--- config.mk ---
export PLATFORM = ihp-sg13g2
export DESIGN_NAME = mem_access_sequencer
export DESIGN_NICKNAME = d
export VERILOG_FILES = /design/src/rtl/mem_access_sequencer.sv
export SDC_FILE = /design/constraint.sdc
export NUM_CORES = 1
export LEC_CHECK = 0
export BUFFER_PORTS_ARGS = -buffer_cell sg13g2_buf_4
export CORE_UTILIZATION = 40
export CTS_CLUSTER_DIAMETER = 200
export DETAILED_ROUTE_END_ITERATION = 12
export MAX_ROUTING_LAYER = Metal4
export SLEW_MARGIN = 10
export SYNTH_ARGS = -nofsm -noshare
export SYNTH_HDL_FRONTEND = slang
export SYNTH_SLANG_ARGS = --single-unit
--- constraint.sdc ---
create_clock -name clk -period 2.16 [get_ports clk]
set_clock_uncertainty 0.05 [all_clocks]
set_input_delay 0.216 -clock clk [delete_from_list [all_inputs] [get_ports clk]]
set_output_delay 0.216 -clock clk [all_outputs]
set_load 0.01 [all_outputs]
--- src/rtl/mem_access_sequencer.sv ---
// mem_access_sequencer: command-side controller for block-to-block word copies.
// It emits the 2-bit {blk, we} memory command code plus a qualifier and an address.
// For each word it reads the source block, hands the data to the serializer after
// RD_LAT cycles, then writes the word taken from the deserializer into the
// destination block.
// All outputs are registered.
// Optional build macro MEM_SEQ_ABORT_EN adds the abort input and the aborted status output.
module mem_access_sequencer #(
  parameter int ADDR_W = 8,
  parameter int LEN_W  = 8,
  parameter int RD_LAT = 2
) (
  input  logic              clk,
  input  logic              rst,
  input  logic              start,
  input  logic              src_blk,
  input  logic              dst_blk,
  input  logic [ADDR_W-1:0] base_addr,
  input  logic [LEN_W-1:0]  length,
  output logic              busy,
  output logic              done,
  output logic [1:0]        memoryena,
  output logic              mem_en,
  output logic [ADDR_W-1:0] addr,
  input  logic              ser_ready,
  output logic              ser_load,
  input  logic              des_valid,
  output logic              des_ack
`ifdef MEM_SEQ_ABORT_EN
  ,
  input  logic              abort,
  output logic              aborted
`endif
);

  localparam logic [2:0] IDLE    = 3'd0;
  localparam logic [2:0] RD_REQ  = 3'd1;
  localparam logic [2:0] RD_WAIT = 3'd2;
  localparam logic [2:0] WR_WAIT = 3'd3;
  localparam logic [2:0] DONE    = 3'd4;

  localparam logic [2:0] LAT_INIT = 3'(RD_LAT);

  logic [2:0]        state_q, state_d;
  logic              src_q, src_d;
  logic              dst_q, dst_d;
  logic [ADDR_W-1:0] base_q, base_d;
  logic [LEN_W-1:0]  len_q, len_d;
  logic [LEN_W-1:0]  idx_q, idx_d;
  logic [2:0]        lat_q, lat_d;
  logic              busy_q, busy_d;
  logic              done_q, done_d;
  logic [1:0]        memoryena_q, memoryena_d;
  logic              mem_en_q, mem_en_d;
  logic [ADDR_W-1:0] addr_q, addr_d;
  logic              ser_load_q, ser_load_d;
  logic              des_ack_q, des_ack_d;
`ifdef MEM_SEQ_ABORT_EN
  logic              aborted_q, aborted_d;
`endif

  // One bit wider than idx so the last-word compare cannot overflow at full length.
  logic [LEN_W:0]    idx_inc;
  logic [ADDR_W-1:0] word_addr;

  assign idx_inc   = {1'b0, idx_q} + {{LEN_W{1'b0}}, 1'b1};
  // Modulo 2^ADDR_W: wraps from all-ones back to zero.
  assign word_addr = base_q + ADDR_W'(idx_q);

  // Next-state and registered-output computation.
  always_comb begin
    state_d     = state_q;
    src_d       = src_q;
    dst_d       = dst_q;
    base_d      = base_q;
    len_d       = len_q;
    idx_d       = idx_q;
    lat_d       = lat_q;
    busy_d      = busy_q;
    done_d      = 1'b0;
    memoryena_d = memoryena_q;
    mem_en_d    = 1'b0;
    addr_d      = addr_q;
    ser_load_d  = 1'b0;
    des_ack_d   = 1'b0;
`ifdef MEM_SEQ_ABORT_EN
    aborted_d   = aborted_q;
`endif

    case (state_q)
      IDLE: begin
        if (start) begin
          src_d   = src_blk;
          dst_d   = dst_blk;
          base_d  = base_addr;
          len_d   = length;
          idx_d   = '0;
          busy_d  = 1'b1;
`ifdef MEM_SEQ_ABORT_EN
          aborted_d = 1'b0;
`endif
          state_d = (length != '0) ? RD_REQ : DONE;
        end
      end
      RD_REQ: begin
        // Hold off while the previous write is on the bus so mem_en never stays high.
        if (ser_ready && !mem_en_q) begin
          memoryena_d = {src_q, 1'b0};
          mem_en_d    = 1'b1;
          addr_d      = word_addr;
          lat_d       = LAT_INIT;
          state_d     = RD_WAIT;
        end
      end
      RD_WAIT: begin
        if (lat_q <= 3'd1) begin
          ser_load_d = 1'b1;
          state_d    = WR_WAIT;
        end else begin
          lat_d = lat_q - 3'd1;
        end
      end
      WR_WAIT: begin
        // des_valid is sampled at the end of the ser_load cycle at the earliest,
        // so the write always lands after the serializer capture.
        if (des_valid) begin
          memoryena_d = {dst_q, 1'b1};
          mem_en_d    = 1'b1;
          addr_d      = word_addr;
          des_ack_d   = 1'b1;
          idx_d       = idx_inc[LEN_W-1:0];
          state_d     = (idx_inc == {1'b0, len_q}) ? DONE : RD_REQ;
        end
      end
      DONE: begin
        // An abort already raised done on entry; do not pulse it twice.
        done_d  = ~done_q;
        busy_d  = 1'b0;
        state_d = IDLE;
      end
      default: begin
        state_d = IDLE;
      end
    endcase

`ifdef MEM_SEQ_ABORT_EN
    // Access decided this cycle still goes out; only the sequencing is cut short.
    if (abort && (state_q == RD_REQ || state_q == RD_WAIT || state_q == WR_WAIT)) begin
      state_d   = DONE;
      done_d    = 1'b1;
      busy_d    = 1'b0;
      aborted_d = 1'b1;
    end
`endif
  end

  // State and output registers, asynchronously cleared.
  always_ff @(posedge clk or posedge rst) begin
    if (rst) begin
      state_q     <= IDLE;
      src_q       <= 1'b0;
      dst_q       <= 1'b0;
      base_q      <= '0;
      len_q       <= '0;
      idx_q       <= '0;
      lat_q       <= '0;
      busy_q      <= 1'b0;
      done_q      <= 1'b0;
      memoryena_q <= 2'b00;
      mem_en_q    <= 1'b0;
      addr_q      <= '0;
      ser_load_q  <= 1'b0;
      des_ack_q   <= 1'b0;
`ifdef MEM_SEQ_ABORT_EN
      aborted_q   <= 1'b0;
`endif
    end else begin
      state_q     <= state_d;
      src_q       <= src_d;
      dst_q       <= dst_d;
      base_q      <= base_d;
      len_q       <= len_d;
      idx_q       <= idx_d;
      lat_q       <= lat_d;
      busy_q      <= busy_d;
      done_q      <= done_d;
      memoryena_q <= memoryena_d;
      mem_en_q    <= mem_en_d;
      addr_q      <= addr_d;
      ser_load_q  <= ser_load_d;
      des_ack_q   <= des_ack_d;
`ifdef MEM_SEQ_ABORT_EN
      aborted_q   <= aborted_d;
`endif
    end
  end

  assign busy      = busy_q;
  assign done      = done_q;
  assign memoryena = memoryena_q;
  assign mem_en    = mem_en_q;
  assign addr      = addr_q;
  assign ser_load  = ser_load_q;
  assign des_ack   = des_ack_q;
`ifdef MEM_SEQ_ABORT_EN
  assign aborted   = aborted_q;
`endif

endmodule

==> summary.txt <==
Die X - 141.7 um
GRT Overall Usage - 0.07187
Critical Path RT - 2220 ps
Final setup fails - 0
Crit-path max FO - 8
# DRC - 0
Relative slew slack - 0.8593
Hold Fails Final Rpt - 0
Nets - 343
Ant diodes - 0
Tcrit/Tclk final - 0.6914
Die Area - 20090 um2
Hold_buf cts - 0
Site Rows - 27
Post-Syn Area per Cell - 17.32 um2
Worst hold stages - 2
Initial antenna violation count - 0
Post-CTS setup buffer count - 0
Slowest-stage cell, CP - nand3_1
Port Buffers - 37
Peak supply drop - 9.509 mV
Initial DRC count - 99
Initial core utilization - 0.4208
Synth warn - 1
RSZ-0062 raised after global routing - no
Final critical-path required period - 1493 ps
GRT Metal4 Usage - 0
Crit Reg-Reg Endpoint - base_q[1]$_DFFE_PP0P_
Area grow syn2layout - 15.17%
Critical Path Source Type - flop
TritonCTS buffer count - 9
Area contributors post-synth - dfrbpq_1, mux2_1, o21ai_1, xnor2_1, a21oi_1
Crit-path leading delay family - simple AND/OR/NAND/NOR gates
CP endpoint kind - flop
Part of the Yosys area used for sequential elements - 0.5054
Register-to-Register Path Depth - 5
FILL cells - 642
Maximum buffer depth of the clock tree - 2
Hold Crit Start - base_addr[7]
GR Overflow Total - 0
Cells along the critical path - buf_1 -> nor2_1 -> nand3_1 -> buf_1 -> mux2_1
Root Driver - buf_4
#FFs+latches synth - 47
Synth top area share - 0.5054
Max H-tree Level - 3
Largest net degree at the start of global routing - 9
Post-DP Area - 5111 um2
Share of cells above drive strength 1 - 0.1473
Sinks on Clock Net - 47
WP data arrival - 1550 ps
Vias in the first global route - 2029
WL/cell - 22.66 um
Post-Syn Area - 4556 um2
Outcome - finished clean
Worst R2R Start - state_q[1]$_DFFE_PP0P_
CTS resizes - 0
Post-Synthesis Cells - 263
Reg-to-reg setup timing slack - 670 ps
Min-Delay Endpoint - base_q[7]$_DFFE_PP0P_
Final GP Congestion - 0.6109
Synth area leader - dfrbpq_1
Buffers & Inverters on Critical Path - 2
Hold/Removal Path Class - input port to flop
Vias/cell - 6.197
Routing usage on Metal2 - 0.1229
Slowest stage delay, CP - 360 ps
Post-route ant nets - 0
Design area - 5247 um2
Tap cells - 0
Fin. max-slew vios - 0
Syn nets - 286
WL final - 7.229 mm
Cell mode on critical path - buf_1
Vias after detailed routing - 1977
Crit Path Class - flop to flop
Leakage power - 0.3754 uW
Num ports - 38
1st-pass router iterations - 4
Die height - 141.7 um
CTS clk-pin slew, worst paths - 50 ps
Pwr dens - 598.9 nW/um2
CTS tree - built
Number of max-cap violations - 0
Hpwl dp - 5.666 mm
First-pass GRT wire length - 11.76 mm
CORE AREA - 10830 um2
Setup TNS - 0 ps
Max-fanout violation count - 0
Fmax - 0.6696 GHz
Distinct cell type count after synthesis - 29
Metal3 Use GR - 0.08787
Worst-margin pin slew - 352.7 ps
Clock Latency Late Sink - 230 ps
GR peak layer - Metal2
==> cell usage after synthesis, drive strengths merged <==
library cell / instances
xor2: 5
or2: 2
o21ai: 30
and2: 3
nand3b: 1
nand2: 23
a221oi: 3
nand2b: 2
nand4: 5
a21o: 4
nor2: 16
or4: 1
nand3: 9
and3: 1
nor3: 8
buf: 14
xnor2: 14
or3: 3
a22oi: 4
mux2: 22
nor2b: 8
nor4: 7
a21oi: 18
dfrbpq: 47
inv: 13
==> routing by layer <==
| layer | wire length [um] | up-vias |
|---|---|---|
| Metal5 | 0 | - |
| Metal3 | 3523 | 26 |
| Metal2 | 3603 | 887 |
| Metal4 | 102 | 0 |
| Metal1 | - | 1064 |
==> cells in the final DEF (no fill, tap or decap), drive strengths merged, types with 4 or more instances in the layout <==
cell type	n
nand3	9
o21ai	30
a21oi	18
nand2	23
nand4	5
dfrbpq	47
buf	69
nor3	8
a22oi	4
xnor2	14
mux2	22
a21o	4
nor4	7
nor2	16
inv	14
nor2b	8
xor2	5
==> per-stage QoR <==
| stage | setup slack (ps) | util | hold WS, ps | total power (uW) | std cells |
|---|---|---|---|---|---|
| floorplan | 865.0 | - | 213.3 | 2530 | 263 |
| detailed placement | 677.0 | 0.4721 | 210.7 | 2828 | 309 |
| CTS | 641.6 | 0.4847 | 109.2 | 3170 | 319 |
| global route | 511.8 | 0.4847 | 94.32 | 3341 | 319 |
| finish | 666.6 | 0.4847 | 123.1 | 3143 | 319 |
| global placement | 696.3 | 0.4721 | 203.7 | 2804 | 309 |
==> registers in the layout (all words and copies together), names as in the netlist <==
register	count
busy	1
memoryena	2
base_q	8
dst_q	1
lat_q	3
ser_load	1
done	1
len_q	8
state_q	3
des_ack	1
mem_en	1
src_q	1
idx_q	8
addr	8
==> cells by family (layout without fill, tap and decap cells) <==
logic type / count (synthesis) / after routing / synth area share
AO/OA/AOI/OAI: 59 / 59 / 0.1258
XOR/XNOR: 19 / 19 / 0.06054
buffers and inverters: 27 / 83 / 0.04819
flip-flops: 47 / 47 / 0.5054
multiplexers: 22 / 22 / 0.08762
AND/OR/NAND/NOR: 89 / 89 / 0.1724
==> report_power, final <==
part / internal [uW] / switching [uW]
clock: 154 / 179
combinational: 514 / 479
sequential: 1640 / 175
total: 2310 / 834
==> worst max path at each step <==
stage                           start                     to  depth (start not counted)
6_report       state_q[1]$_DFFE_PP0P_  base_q[1]$_DFFE_PP0P_                          5
5_1_grt        state_q[1]$_DFFE_PP0P_      dst_q$_DFFE_PP0P_                          5
4_1_cts        state_q[1]$_DFFE_PP0P_      dst_q$_DFFE_PP0P_                          5
3_5_place_dp   state_q[1]$_DFFE_PP0P_      dst_q$_DFFE_PP0P_                          5
3_3_place_gp   state_q[1]$_DFFE_PP0P_  base_q[1]$_DFFE_PP0P_                          5
2_1_floorplan                     rst    addr[0]$_DFFE_PP0P_                          1
==> layout make-up <==
| type | count | area (um2) | area share |
|---|---|---|---|
| multi-input combinational | 189 | 2034 | 0.3876 |
| clock inverter | 1 | 5.443 | 0.001037 |
| inverter | 13 | 70.76 | 0.01349 |
| sequential | 47 | 2302 | 0.4388 |
| timing repair buffer | 60 | 704.0 | 0.1342 |
| clock buffer | 9 | 130.6 | 0.02490 |
Note: power is estimated with default switching activity, not from simulation.
